[src/rtl/vdc_shared_scheduler.sv]
// vdc_shared_scheduler
//   Keeps a 32-bit Van der Corput index per requester and shares one
//   digit-reversal engine between them. Pop ops return vdc(k+1) scaled by
//   BASE^SCALE; reseed ops load the shared seed into the requester's index.
// Ports:
//   clk, rst       clock and synchronous active-high reset
//   req_valid      per-requester request, held until granted
//   req_reseed     per-requester op select (1 = reseed, 0 = pop)
//   seed           seed value captured on a granted reseed
//   grant          one-hot, one-cycle acknowledge of the accepted request
//   resp_valid     pop result available; resp_ready completes the handshake
//   resp_id        owner of resp_data
//   resp_data      scaled digit-reversed value
//   busy           high whenever the scheduler is not idle
module vdc_shared_scheduler #(
  parameter int unsigned BASE  = 2,
  parameter int unsigned SCALE = 10,
  parameter int unsigned NREQ  = 4
) (
  input  logic                     clk,
  input  logic                     rst,
  input  logic [NREQ-1:0]          req_valid,
  input  logic [NREQ-1:0]          req_reseed,
  input  logic [31:0]              seed,
  output logic [NREQ-1:0]          grant,
  output logic                     resp_valid,
  input  logic                     resp_ready,
  output logic [$clog2(NREQ)-1:0]  resp_id,
  output logic [31:0]              resp_data,
  output logic                     busy
);

  localparam int unsigned IDW = $clog2(NREQ);

  function automatic logic [31:0] pow_f();
    logic [63:0] r;
    r = 64'd1;
    for (int unsigned i = 0; i < SCALE; i++) r = r * 64'(BASE);
    return r[31:0];
  endfunction

  localparam logic [31:0] FACTOR0 = pow_f();

  typedef enum logic [1:0] {IDLE, CALC, RESP} state_e;

  state_e           state_q, state_d;
  logic [31:0]      k_q [NREQ];
  logic [31:0]      k_d [NREQ];
  logic [IDW-1:0]   last_q, last_d;
  logic [IDW-1:0]   owner_q, owner_d;
  logic [31:0]      kw_q, kw_d;
  logic [31:0]      acc_q, acc_d;
  logic [31:0]      factor_q, factor_d;
  logic [NREQ-1:0]  grant_q, grant_d;
  logic             found;
  logic [IDW-1:0]   pick;

  always_comb begin
    state_d  = state_q;
    k_d      = k_q;
    last_d   = last_q;
    owner_d  = owner_q;
    kw_d     = kw_q;
    acc_d    = acc_q;
    factor_d = factor_q;
    grant_d  = '0;
    found    = 1'b0;
    pick     = '0;

    // Round-robin search starting just after the last granted requester.
    for (int unsigned off = 0; off < NREQ; off++) begin
      int unsigned cand;
      cand = (32'(last_q) + 32'd1 + off) % NREQ;
      if (!found && req_valid[cand]) begin
        found = 1'b1;
        pick  = IDW'(cand);
      end
    end

    case (state_q)
      IDLE: begin
        if (found) begin
          last_d        = pick;
          owner_d       = pick;
          grant_d[pick] = 1'b1;
          if (req_reseed[pick]) begin
            k_d[pick] = seed;
          end else begin
            k_d[pick] = k_q[pick] + 32'd1;
            kw_d      = k_q[pick] + 32'd1;
            acc_d     = '0;
            factor_d  = FACTOR0;
            state_d   = CALC;
          end
        end
      end
      CALC: begin
        factor_d = factor_q / BASE;
        acc_d    = acc_q + (kw_q % BASE) * factor_d;
        kw_d     = kw_q / BASE;
        // Stop once digits run out or the scale is exhausted.
        if (kw_d == '0 || (factor_d / BASE) == '0) state_d = RESP;
      end
      RESP: begin
        if (resp_ready) state_d = IDLE;
      end
      default: state_d = IDLE;
    endcase
  end

  always_ff @(posedge clk) begin
    if (rst) begin
      state_q  <= IDLE;
      for (int unsigned j = 0; j < NREQ; j++) k_q[j] <= '0;
      last_q   <= IDW'(NREQ - 1);
      owner_q  <= '0;
      kw_q     <= '0;
      acc_q    <= '0;
      factor_q <= '0;
      grant_q  <= '0;
    end else begin
      state_q  <= state_d;
      k_q      <= k_d;
      last_q   <= last_d;
      owner_q  <= owner_d;
      kw_q     <= kw_d;
      acc_q    <= acc_d;
      factor_q <= factor_d;
      grant_q  <= grant_d;
    end
  end

  assign grant      = grant_q;
  assign resp_valid = (state_q == RESP);
  assign resp_data  = (state_q == RESP) ? acc_q : '0;
  assign resp_id    = (state_q == RESP) ? owner_q : '0;
  assign busy       = (state_q != IDLE);

endmodule

[config.mk]
export PLATFORM = asap7
export DESIGN_NAME = vdc_shared_scheduler
export DESIGN_NICKNAME = d
export VERILOG_FILES = /design/src/rtl/vdc_shared_scheduler.sv
export SDC_FILE = /design/constraint.sdc
export NUM_CORES = 1
export LEC_CHECK = 0
export ABC_AREA = 1
export BUFFER_PORTS_ARGS = -buffer_cell BUFx2_ASAP7_75t_R
export CORE_MARGIN = 2
export CORE_UTILIZATION = 60
export CORNER = TC
export DETAILED_ROUTE_END_ITERATION = 12
export GPL_TIMING_DRIVEN = 0
export HOLD_SLACK_MARGIN = 5.0
export PLACE_DENSITY_LB_ADDON = 0.3
export SLEW_MARGIN = 20
export SYNTH_ARGS = -nofsm -noshare
export SYNTH_HDL_FRONTEND = slang
export SYNTH_SLANG_ARGS = --single-unit
export TNS_END_PERCENT = 10
[constraint.sdc]
# times in ps, capacitances in fF
create_clock -name clk -period 1340 [get_ports clk]
set_input_delay 0 -clock clk [delete_from_list [all_inputs] [get_ports clk]]
set_output_delay 0 -clock clk [all_outputs]
set_load 0.5 [all_outputs]
==> After elaboration in Yosys (flattened, before gate mapping) <==
Index checks and enable logic that the tools add are counted.
{ "word_totals": {"word_cells": 97, "register_bits": 234, "output_inout_bits": 40} }
{ "classes": {"bitwise": 3, "n_addsub": 6, "n_mul": 1, "n_reduce_logical": 18, "n_eq_ne": 6, "mux": 44, "order_cmp": 8} }
{ "op_table": {"columns": ["operator", "count"], "rows": [
  ["$mux 32", 10],
  ["$bwmux 128", 2],
  ["$pmux 32 s2", 3],
  ["$mux 128", 1],
  ["$bmux 32 s2", 1],
  ["$demux 32 s2", 1],
  ["$logic_not 32->1", 2],
  ["$add 32x1->32 const B", 1],
  ["$add 32x32->32", 1],
  ["$mul 1x31->32", 1],
  ["$mux 2", 9],
  ["$lt 2x3->1 const B", 5],
  ["$bmux 1 s2", 5],
  ["$mux 1", 10],
  ["$ne 2x2->1 const B", 3],
  ["$pmux 2 s3", 1],
  ["$logic_and 1x1->1", 5],
  ["$add 2x1->2 const B", 2],
  ["$add 2x2->2 const B", 2],
  ["$reduce_and 4->1", 1],
  ["$reduce_bool 2->1", 2],
  ["$ge 3x3->1 const B", 1],
  ["$logic_not 1->1", 3],
  ["$lt 3x1->1 const B", 1],
  ["other kinds (12)", 13]
]} }

==> Logic depth before layout (Yosys ltp) <==
Gate-level depths: netlist (run 1).
{ "logic_depth": {"depth_word": 21, "mapped_depth": 22} }

==> Worst setup path before layout (run 1) <==
Ideal clock, no wire load.
{ "synth_timing": {"kind": "reg2reg", "from": "register last_q[0]", "to": "register k_q[122] in the netlist's numbering", "required_time_ps": 1318.5, "path_buffers": 2, "t_arrival_ps": 508.5, "period_less_slack_ps": 530.0, "setup_time_ps": 21.5, "slack_ps": 810.0, "path_stages_with_launch": 21, "cell_sequence": "DFFHQNx1 > BUFx6f > XOR2x1 > OAI21x1 > NAND2x2 > NOR2x2 > NAND2x2 > OAI21x1 > NAND2x2 > BUFx6f > NOR2x1 > OAI21x1 > NAND2x1 > NAND2x1 > NOR2x1 > NAND2x1 > NOR2x1 > AND2x2 > OAI21x1 > NAND2x1 > AOI21x1"} }
{ "synth_via": {"elab_chain_len": 20, "elab_cells_between_ends": 42} }
{ "synth_rtl": {"columns": ["element", "line", "rtl"], "rows": [
  ["start: declaration", "49", "logic [IDW-1:0] last_q, last_d;"],
  ["start signal: assignment", "115", "last_q <= IDW'(NREQ - 1);"],
  ["start signal: assignment", "124", "last_q <= last_d;"],
  ["$add 2x1->2 (*)", "73", "cand = (32'(last_q) + 32'd1 + off) % NREQ;"],
  ["branches (longest 19 deep; another with $add 2x1->2)", null, null],
  ["end signal: assignment", "123", "k_q <= k_d;"],
  ["end: declaration", "47", "logic [31:0] k_q [NREQ];"]
]} }
Every way passes the cells marked *. The select of a mux whose other input is x is not followed.
A chain may end at the register's enable or synchronous reset.

==> Worst setup path in the final report (run 1) <==
{ "layout_timing": {"from": "register last_q[1]", "to": "register k_q[10] in the netlist's numbering"} }
The elaborated chain is that of the path after synthesis.

==> key figures, run 1 <==
Drt
  • Vias per cell: 7.68
  • DRC viols: 0
  • Vias post-DR: between 15000 and 20000
  • Iteration-0 DRC Markers: approximately 220
  • Routed WL per cell: 2.39 um
  • DRT Wirelength: 5450 um
  • DRT antenna net count: 0
  • 1st-pass router iterations: 4

Layout
  • Commonest non-fill, non-tap cell in the layout: BUFx2
  • Multi-input gate area: around 140 um2
  • Most frequent cells in the layout: BUFx2, AOI21x1, DFFHQNx1
  • Fillers: approximately 1800
  • Syn-to-layout area delta: 13.6%
  • Ant. Diodes: 0
  • # nets final: 2169
  • Share of cells above drive strength 1: ~31%
  • FF+latch area: between 60 and 70 um2

Synthesis
  • Post-synth top flop: DFFHQNx1
  • Sequential fraction of the synthesis area: 28.6%
  • Synth cell types: 36
  • Asr flop ratio synth: 0%
  • Mapped Nets: between 1500 and 2000
  • Mapped Area: between 200 and 250 um2
  • Post-Syn Area per Cell: approximately 0.12 um2
  • Number of synthesized register bits: about 210
  • Synth warn: 1
  • Synth Instances: 1841

CTS
  • H-tree depth: 1
  • CTS tree: built
  • Setup Fix Bufs, Post-CTS: 0
  • # hold bufs at CTS: 172
  • Root Driver: BUFx4
  • Clock transition at the registers of the reported paths: 16 ps
  • CTS Buffer Depth: 3
  • Cts repair resizes: 0
  • Clk sinks: ~210
  • CTS Buf Count: 27
  • Worst-Skew Late Latency: approximately 100 ps

Setup path
  • Setup slack, reg-to-reg: between 600 and 700 ps
  • Reg2reg end: k_q[10]
  • Worst Path Required: 1430 ps
  • Arr. time, crit path: ~740 ps
  • Crit. Startpoint: last_q[1]
  • Reg2reg start: last_q[1]
  • Crit path launch type: flop
  • CP endpoint kind: flop
  • CP max FO: 10
  • Worst setup path class: flop to flop
  • FF-to-FF path depth: 19
  • Worst Setup EP: k_q[10]

Timing
  • Fmax: 1540 MHz
  • Slew Limit Fails: 0
  • Final hold vios: 0
  • Final Skew: 8.95 ps
  • # setup viols final: 0
  • Hold WS: approximately 9 ps
  • RSZ-0062 raised after global routing: false
  • Final setup TNS: 0 ps
  • Final worst path period need: ~650 ps
  • Final worst path period share: 48.5%
  • Slew @ Worst Pin: roughly 120 ps
  • Relative slew slack: 62.6%

Pwr
  • Logic pwr share: between 70% and 80%
  • Worst IR Drop VDD: between 2 and 2.5 mV
  • Static leakage power: 223 nW
  • P_int: between 700 and 800 uW
  • Sequential fraction of design power: about a fifth
  • Tot Pwr: approximately 1.6 mW
  • P_sw: 855 uW
  • Clk pwr share: between 10% and 20%
  • Power Density: approximately 6600 nW/um2
  • Sw Ratio: between 50% and 60%

Floorplanning
  • Core Area: approximately 350 um2
  • Std-Cell Rows: roughly 70
  • Die area: between 500 and 600 um2
  • Die width: roughly 23 um
  • Initial Util: 61.3%
  • Die H: 23.0 um
  • # IOs: 83

Global route
  • GR Overflow Total: 0
  • Number of global-route vias before repair: 16145
  • First-pass GRT wire length: ~8400 um
  • GRT Total Usage: between 10% and 20%
  • Largest net degree at the start of global routing: 14

Worst hold path
  • Worst hold-check path type: input port to flop

Run
  • Max Cap Violations: 0

Placement
  • Port buffer count: between 80 and 90
  • HPWL after detailed placement: just over 4000 um
  • Routability-driven placement congestion ratio: ~0.62

Outcome
  • Status: finished, final reports clean
==> synth_stat cells (18+ instances only) <==
cell      count  share of area (%)
AND3x1       63                2.6
NAND2x1     207                8.4
AOI22x1      24                1.6
NOR3x1       44                3.3
AOI21x1     261                 14
AO32x1       26                1.4
OR3x1        36                1.5
OA21x2      120                5.7
BUFx2       102                3.4
DFFHQNx1    212                 29
OAI21x1     104                5.6
INVx1       182                3.7
BUFx3        18               0.73
AO21x1      146                5.9
AND2x2       88                3.6
NOR2x1      141                5.7
==> cell families after synthesis <==
family | Yosys count | synth area share [%]
adders and majority gates | 2 | 0.189
AOI/OAI and AO/OA | 685 | 34.6
xor gates and xnor gates | 19 | 1.42
buffers and inverters | 316 | 8.58
DFF | 212 | 28.6
and+or+nand+nor | 607 | 26.6
==> final cells by class <==
cell class,instances,share of cell area [%]
multi-input cells,1313,55.3
flip-flops and latches,212,25.2
repair buffers,254,7.55
plain buffers,130,4.21
inverters,186,3.34
clock buffers,44,2.72
well taps,138,1.64
clock inverters,3,0.0891
==> sequential cells by signal, summed over array words and instances, names as in the netlist <==
signal / flops
grant: 4
acc_q: 32
factor_q: 10
state_q: 2
kw_q: 32
last_q: 2
owner_q: 2
k_q: 128
==> layer usage <==
layer | vias to the layer above | global-route usage [%] | routed length [um]
M7 | - | 0 | 0
M6 | 0 | 0 | 0
M5 | 0 | 2.77 | 184
M4 | 161 | 2.66 | 709
M3 | 1299 | 25.8 | 2740
M2 | 9322 | 27.0 | 1820
M1 | 6734 | - | -
==> through the flow <==
step | worst slack, ps | instance area [um2] | util, % | instances
final | 690 | 245 | 69.7 | 2280
after global routing | 665 | 245 | 69.7 | 2280
after CTS | 703 | 245 | 69.7 | 2280
after detailed placement | 738 | 226 | 64.2 | 2061
after global placement | 742 | 226 | 64.2 | 2061
after floorplan | 810 | 216 | - | 1841
==> critical path, stage by stage, from the launching register on <==
cell	delay, ps
DFFHQNx1	78
XOR2x1	39
OAI21x1	26
NAND2x2	28
NOR2x2	21
NAND2x2	20
OAI21x1	40
NAND2x2	48
NOR2x1	24
AOI22x1	18
BUFx2	22
OAI21x1	20
BUFx2	40
INVx1	17
BUFx2	36
BUFx2	54
OAI21x1	41
NAND2x1	21
BUFx2	22
AOI21x1	9
==> worst min-delay path by stage <==
stage                   end  slack [ps]  depth (start not counted)           from
floorplan           k_q[31]          26                          3       seed[31]
global placement    k_q[31]          50                          4       seed[31]
detailed placement  k_q[95]          50                          4       seed[31]
CTS                 kw_q[4]           5                          6  req_reseed[2]
global route        kw_q[2]           8                          6  req_reseed[2]
finish              kw_q[4]           9                          6  req_reseed[2]
==> power by group through the flow <==
stage / sequential [mW] / combinational (mW) / clock [mW]
final: 0.319 / 1.13 / 0.164
after global routing: 0.321 / 1.16 / 0.171
after global placement: 0.325 / 1.05 / 0
after detailed placement: 0.326 / 1.05 / 0
after floorplan: 0.321 / 0.891 / 0
after CTS: 0.319 / 1.11 / 0.164
Power figures use the tool's default switching activity.
==> run 2, diff against run 1 <==
--- a/config.mk
+++ b/config.mk
@@ -8,7 +8,7 @@
 export ABC_AREA = 1
 export BUFFER_PORTS_ARGS = -buffer_cell BUFx2_ASAP7_75t_R
 export CORE_MARGIN = 2
-export CORE_UTILIZATION = 60
+export CORE_UTILIZATION = 56
 export CORNER = TC
 export DETAILED_ROUTE_END_ITERATION = 12
 export GPL_TIMING_DRIVEN = 0
==> constraint.sdc (replaced) <==
# times in ps, capacitances in fF
create_clock -name clk -period 520 [get_ports clk]
set_input_delay 0 -clock clk [delete_from_list [all_inputs] [get_ports clk]]
set_output_delay 0 -clock clk [all_outputs]
set_load 0.5 [all_outputs]
==> key figures, run 2 (synthesized netlist as in run 1, its figures left out) <==
Drt
  • Wl on M2: around 2000 um
  • DRT Wirelength: just under 6000 um
  • WL M3: between 2000 and 3000 um
  • DRT antenna net count: 0
  • Vias per cell: between 7 and 8
  • M4 WL post-DR: ~730 um
  • 1st-pass router iterations: 4
  • DRC viols: 0
  • Routed WL per cell: between 2 and 3 um
  • Vias post-DR: about 18000
  • Iteration-0 DRC Markers: ~380

CTS
  • CTS Buffer Depth: 3
  • CTS tree: built
  • Root Driver: BUFx4
  • Clk sinks: between 200 and 250
  • Clock transition at the registers of the reported paths: ~16 ps
  • Worst-Skew Late Latency: roughly 100 ps
  • H-tree depth: 1
  • CTS Buf Count: 28

Layout
  • Most frequent cells in the layout: BUFx2, AOI21x1, DFFHQNx1
  • Syn-to-layout area delta: 18.0%
  • Top reg by flops: k_q
  • Commonest non-fill, non-tap cell in the layout: BUFx2
  • Share of cells above drive strength 1: 34.6%
  • Ant. Diodes: 0
  • Largest regs: k_q: 128 flops, acc_q: 32 flops, kw_q: 32 flops
  • Final core utilization: approximately 67%
  • # nets final: around 2200
  • Max reg flops: roughly 130

Timing
  • # setup viols final: about 190
  • Final Skew: roughly 8.6 ps
  • Final worst slack: -57.8 ps
  • Final worst path period need: between 500 and 600 ps
  • Relative slew slack: 72.1%
  • Final worst path period share: 111%
  • RSZ-0062 raised after global routing: true
  • Slew Limit Fails: 0
  • Fmax: around 1700 MHz
  • Slew @ Worst Pin: a little under 90 ps
  • Final hold vios: 0

Floorplanning
  • Core Area: ~380 um2
  • Die width: between 20 and 25 um
  • Die area: roughly 560 um2
  • # IOs: 83
  • Initial Util: between 50% and 60%
  • Std-Cell Rows: 72
  • Die H: roughly 24 um

Pwr
  • P_int: 2.13 mW
  • Sw Ratio: around 52%
  • Logic pwr share: a little over 70%
  • P_sw: about 2.3 mW
  • Power Density: about 17000 nW/um2
  • Static leakage power: approximately 240 nW
  • Sequential fraction of design power: 18.6%
  • Worst IR Drop VDD: ~6.6 mV
  • Clk pwr share: 9.0%

Setup path
  • Crit path launch type: flop
  • CP max FO: 10
  • Slowest CP cell: DFFHQNx1
  • Worst Path Required: just over 600 ps
  • CP endpoint kind: flop
  • Worst setup path class: flop to flop
  • Arr. time, crit path: ~660 ps
  • CP Cell Sequence: BUFx2 > AND2x2 > OAI21x1 > NAND2x2 > NOR2x2 > NAND2x2 > OAI21x1 > BUFx3 > BUFx6f > BUFx6f > AOI21x1 > OAI21x1 > NAND2x1 > NAND2x1 > NOR2x1 > NAND2x1 > NOR2x1 > AND2x2 > OAI21x1 > NAND2x1 > AOI21x1
  • Slowest cell delay on critical path: between 60 and 70 ps

Worst hold path
  • Worst hold-check path type: input port to flop

Global route
  • Largest net degree at the start of global routing: 14
  • Number of global-route vias before repair: 15950
  • GRT Total Usage: 11.8%
  • First-pass GRT wire length: about 8500 um
  • GR Overflow Total: 0

Run
  • Max Cap Violations: 0

Outcome
  • Failing checks: setup timing
  • Status: complete, but fails checks

Placement
  • DP Worst Slack: -87.7 ps
  • HPWL after detailed placement: between 4000 and 5000 um
  • Port buffer count: around 80
  • Routability-driven placement congestion ratio: around 0.62
==> run 2: changes by cell type in the layout (fill, tap and decap cells not counted), sizes merged <==
cell | before | now
BUF | 428 | 447
INV | 189 | 187
==> run 2: path summary, 6_finish.rpt <==
| path | from | end | slack, ps | cells after the start |
|---|---|---|---|---|
| worst max-delay path | last_q[0] | k_q[26] | -58 | 21 |
| worst min-delay path | seed[5] | k_q[69] | 11 | 7 |
| worst max register to register | last_q[0] | k_q[26] | -58 | 21 |
| worst min register to register | acc_q[14] | acc_q[14] | 56 | 1 |
==> run 2: cell type report <==
cell class | count | area (um2)
Inverter | 186 | 8.34
Buffer | 129 | 13.0
Clock buffer | 47 | 6.34
Multi-Input combinational cell | 1313 | 139
Timing Repair Buffer | 271 | 21.8
Fill cell | 1976 | 125
Tap cell | 144 | 4.20
Clock inverter | 1 | 0.0729
Sequential cell | 212 | 61.8
==> run 2: per-stage QoR <==
step | cells | power (mW) | setup TNS [ps] | instance area [um2] | hold slack (ps)
4_1_cts | 2276 | 4.17 | -3395 | 248 | 5.04
2_1_floorplan | 1841 | 3.12 | -403 | 216 | 26.3
3_3_place_gp | 2067 | 3.57 | -10826 | 226 | 50.2
5_1_grt | 2303 | 4.54 | -7560 | 255 | 5.91
3_5_place_dp | 2067 | 3.59 | -12885 | 226 | 51.3
6_report | 2303 | 4.44 | -5351 | 255 | 11.4
==> run 2: critical path, delay by kind of cell, from the launching register on <==
family                 cells  cell delay [ps]
DFF                        1               64
and+or+nand+nor           11              241
AOI/OAI and AO/OA          6              125
buffers and inverters      4              112
==> run 2: timing repair <==
item,CTS,global route
cloned,1,1
pin swaps,40,107
gates resized for setup,92,100
setup buffers,24,26
hold buffers,137,0
setup endpoints to repair,201,200
endpoints found under the hold margin,186,0
==> run 2: per-layer routing <==
layer / track usage, % / part of all wire [%]
M7: 0 / 0
M6: 0 / 0
M5: 2.33 / 2.5
M4: 2.33 / 13
M3: 25.5 / 51
M2: 26.8 / 34
==> run 2: power by group through the flow <==
| stage | sequential, mW | clock, mW | combinational [mW] |
|---|---|---|---|
| 2_1_floorplan | 0.828 | 0 | 2.30 |
| 3_3_place_gp | 0.839 | 0 | 2.73 |
| 3_5_place_dp | 0.841 | 0 | 2.75 |
| 4_1_cts | 0.823 | 0.398 | 2.95 |
| 5_1_grt | 0.832 | 0.417 | 3.30 |
| 6_report | 0.826 | 0.399 | 3.22 |
==> run 3, diff against run 2 <==
--- a/config.mk
+++ b/config.mk
@@ -5,7 +5,6 @@
 export SDC_FILE = /design/constraint.sdc
 export NUM_CORES = 1
 export LEC_CHECK = 0
-export ABC_AREA = 1
 export BUFFER_PORTS_ARGS = -buffer_cell BUFx2_ASAP7_75t_R
 export CORE_MARGIN = 2
 export CORE_UTILIZATION = 56
==> key figures, run 3 <==
Synthesis
  • Asr flop ratio synth: 0%
  • Synth top area cells: DFFHQNx1, AND2x2, AOI21x1
  • Synth warn: 1
  • Post-synth top flop: DFFHQNx1
  • Most frequent cells after synthesis: DFFHQNx1, AND2x2, NAND2x1
  • Mapped Area: 176 um2
  • Number of synthesized register bits: 212
  • Synth Instances: around 1300
  • Yosys top cell area share: between 30% and 40%
  • Post-Syn Area per Cell: around 0.13 um2
  • Sequential fraction of the synthesis area: 35.0%
  • Most frequent cell after synthesis: DFFHQNx1
  • Area leader, netlist: DFFHQNx1
  • Mapped Nets: between 1000 and 1500
  • Synth cell types: 42

Layout
  • Max reg flops: around 130
  • Commonest non-fill, non-tap cell in the layout: BUFx2
  • Syn-to-layout area delta: 16.4%
  • Layout Cells excl Fill: ~1800
  • Most frequent cells in the layout: BUFx2, DFFHQNx1, AND2x2
  • Share of cells above drive strength 1: 45.5%
  • # nets final: approximately 1600
  • Largest regs: k_q: 128 flops, acc_q: 32 flops, kw_q: 32 flops
  • Final core utilization: about two thirds
  • Fillers: between 1500 and 2000
  • Top reg by flops: k_q
  • Ant. Diodes: 0

Pwr
  • Static leakage power: 179 nW
  • Power Density: about 12000 nW/um2
  • Worst IR Drop VDD: between 3 and 4 mV

Setup path
  • Kind of cell adding the most delay to the critical path: compound AO/OA/AOI/OAI gates
  • CP most frequent cell: BUFx6f
  • Slowest CP cell: DFFHQNx1
  • Arr. time, crit path: ~600 ps
  • Reg2reg start: last_q[0]
  • Setup slack, reg-to-reg: roughly 4.6 ps
  • CP bufs+invs: 3
  • FF-to-FF path depth: 13
  • Worst setup path class: flop to flop
  • Crit path launch type: flop
  • Slowest cell delay on critical path: approximately 53 ps
  • Reg2reg end: k_q[125]
  • CP max FO: 10
  • WP depth: 13
  • Worst Setup EP: k_q[125]
  • CP Cell Sequence: BUFx6f > AND3x1 > AO211x2 > BUFx6f > AO32x1 > OR4x1 > AO22x2 > OR3x1 > BUFx6f > OR4x1 > AO22x2 > OAI21x1 > OA211x2
  • Worst Path Required: between 600 and 700 ps
  • Crit. Startpoint: last_q[0]
  • CP endpoint kind: flop

Floorplanning
  • Std-Cell Rows: 65
  • Die width: roughly 22 um
  • # IOs: 83
  • Initial Util: 57.0%
  • Die H: approximately 22 um
  • Core Area: between 300 and 400 um2
  • Die area: roughly 470 um2

Timing
  • Final Skew: roughly 7.1 ps
  • Fmax: 1940 MHz
  • Hold WS: 7.29 ps
  • Relative slew slack: between 70% and 80%
  • Final hold vios: 0
  • Final worst path period need: between 500 and 600 ps
  • # setup viols final: 0
  • Slew Limit Fails: 0
  • Slew @ Worst Pin: 94.0 ps
  • Final worst path period share: between 90% and 100%
  • RSZ-0062 raised after global routing: true

Worst hold path
  • Worst hold-check path type: input port to flop
  • Hold path cells: 7

Global route
  • First-pass GRT wire length: 7260 um
  • GR Overflow Total: 0
  • Number of global-route vias before repair: 12966
  • GRT Total Usage: about an eighth
  • Largest net degree at the start of global routing: 14

Drt
  • Routed WL per cell: 2.81 um
  • WL M3: ~2400 um
  • 1st-pass router iterations: 4
  • DRT antenna net count: 0
  • DRC viols: 0
  • Vias post-DR: 14686
  • M4 WL post-DR: approximately 700 um
  • Iteration-0 DRC Markers: between 300 and 400
  • DRT Wirelength: 4920 um
  • Vias per cell: approximately 8.4
  • Wl on M2: 1610 um

CTS
  • CTS Buf Count: 27
  • CTS Buffer Depth: 3
  • Worst-Skew Late Latency: between 100 and 150 ps
  • Clock transition at the registers of the reported paths: approximately 16 ps
  • H-tree depth: 1
  • Root Driver: BUFx4
  • CTS tree: built
  • Clk sinks: approximately 210

Placement
  • Port buffer count: 80
  • Placed instance count: about 1500
  • HPWL after detailed placement: approximately 3600 um
  • Routability-driven placement congestion ratio: approximately 0.63

Run
  • Max Cap Violations: 0

Outcome
  • Status: finished, final reports clean
[run 3: final cells by class]
cell class,instances,area (um2),share of cell area [%]
well taps,130,3.79,1.85
clock buffers,47,6.62,3.22
flip-flops and latches,212,61.8,30.1
clock inverters,2,0.175,0.0852
plain buffers,113,8.92,4.34
repair buffers,241,18.0,8.77
inverters,32,1.40,0.681
multi-input cells,976,105,51.0
[run 3: metrics by stage]
stage	area (um2)	worst slack, ps	power [mW]	setup TNS [ps]
global placement	186	-18.3	1.91	-224
CTS	203	-2.95	2.37	-3.05
floorplan	176	30.2	1.73	0
detailed placement	186	-22.7	1.92	-280
finish	205	4.64	2.41	0
global route	205	-3.42	2.47	-10.3
[run 3: how the worst min path moves through the flow]
stage / start / end / slack [ps]
floorplan: seed[23] / k_q[23] / 14
global placement: seed[28] / k_q[28] / 41
detailed placement: seed[28] / k_q[92] / 41
CTS: seed[19] / k_q[19] / 5
global route: seed[29] / k_q[93] / 6
finish: seed[19] / k_q[19] / 7
[run 3: worst register-to-register path, delay by kind of cell (launching register included)]
| family | cells | stage delay, ps |
|---|---|---|
| buf+inv | 3 | 80 |
| compound gates | 6 | 212 |
| simple gates | 4 | 158 |
| flops | 1 | 53 |
[run 3: layer usage]
layer  global-route usage, %  vias to the layer above  share of wire [%]
M3                      25.0                     1198                 49
M4                      2.89                      156                 14
M6                         0                        0                  0
M7                         0                        -                  0
M5                      3.19                        0                3.8
M1                         -                     5372                  -
M2                      26.5                     7960                 33
[run 3: cell families after synthesis]
kind of cell	synth area share, %
fa+ha+maj	0.677
compound gates	29.2
simple gates	26.4
flops	35.0
buf+inv	5.72
xor+xnor	3.01
[run 3: power by group]
group | switching, mW | internal (mW)
Sequential | 0.0793 | 0.703
Clock | 0.182 | 0.232
Combinational | 0.671 | 0.547
Total | 0.932 | 1.48
[run 3: timing repair]
action / in CTS / in global routing
pin swaps: 6 / 18
endpoints found under the setup margin: 24 / 38
endpoints found under the hold margin: 160 / 4
gates resized for setup: 2 / 16
hold buffers: 133 / 1
setup buffers: 5 / 21
gates cloned: 1 / 0
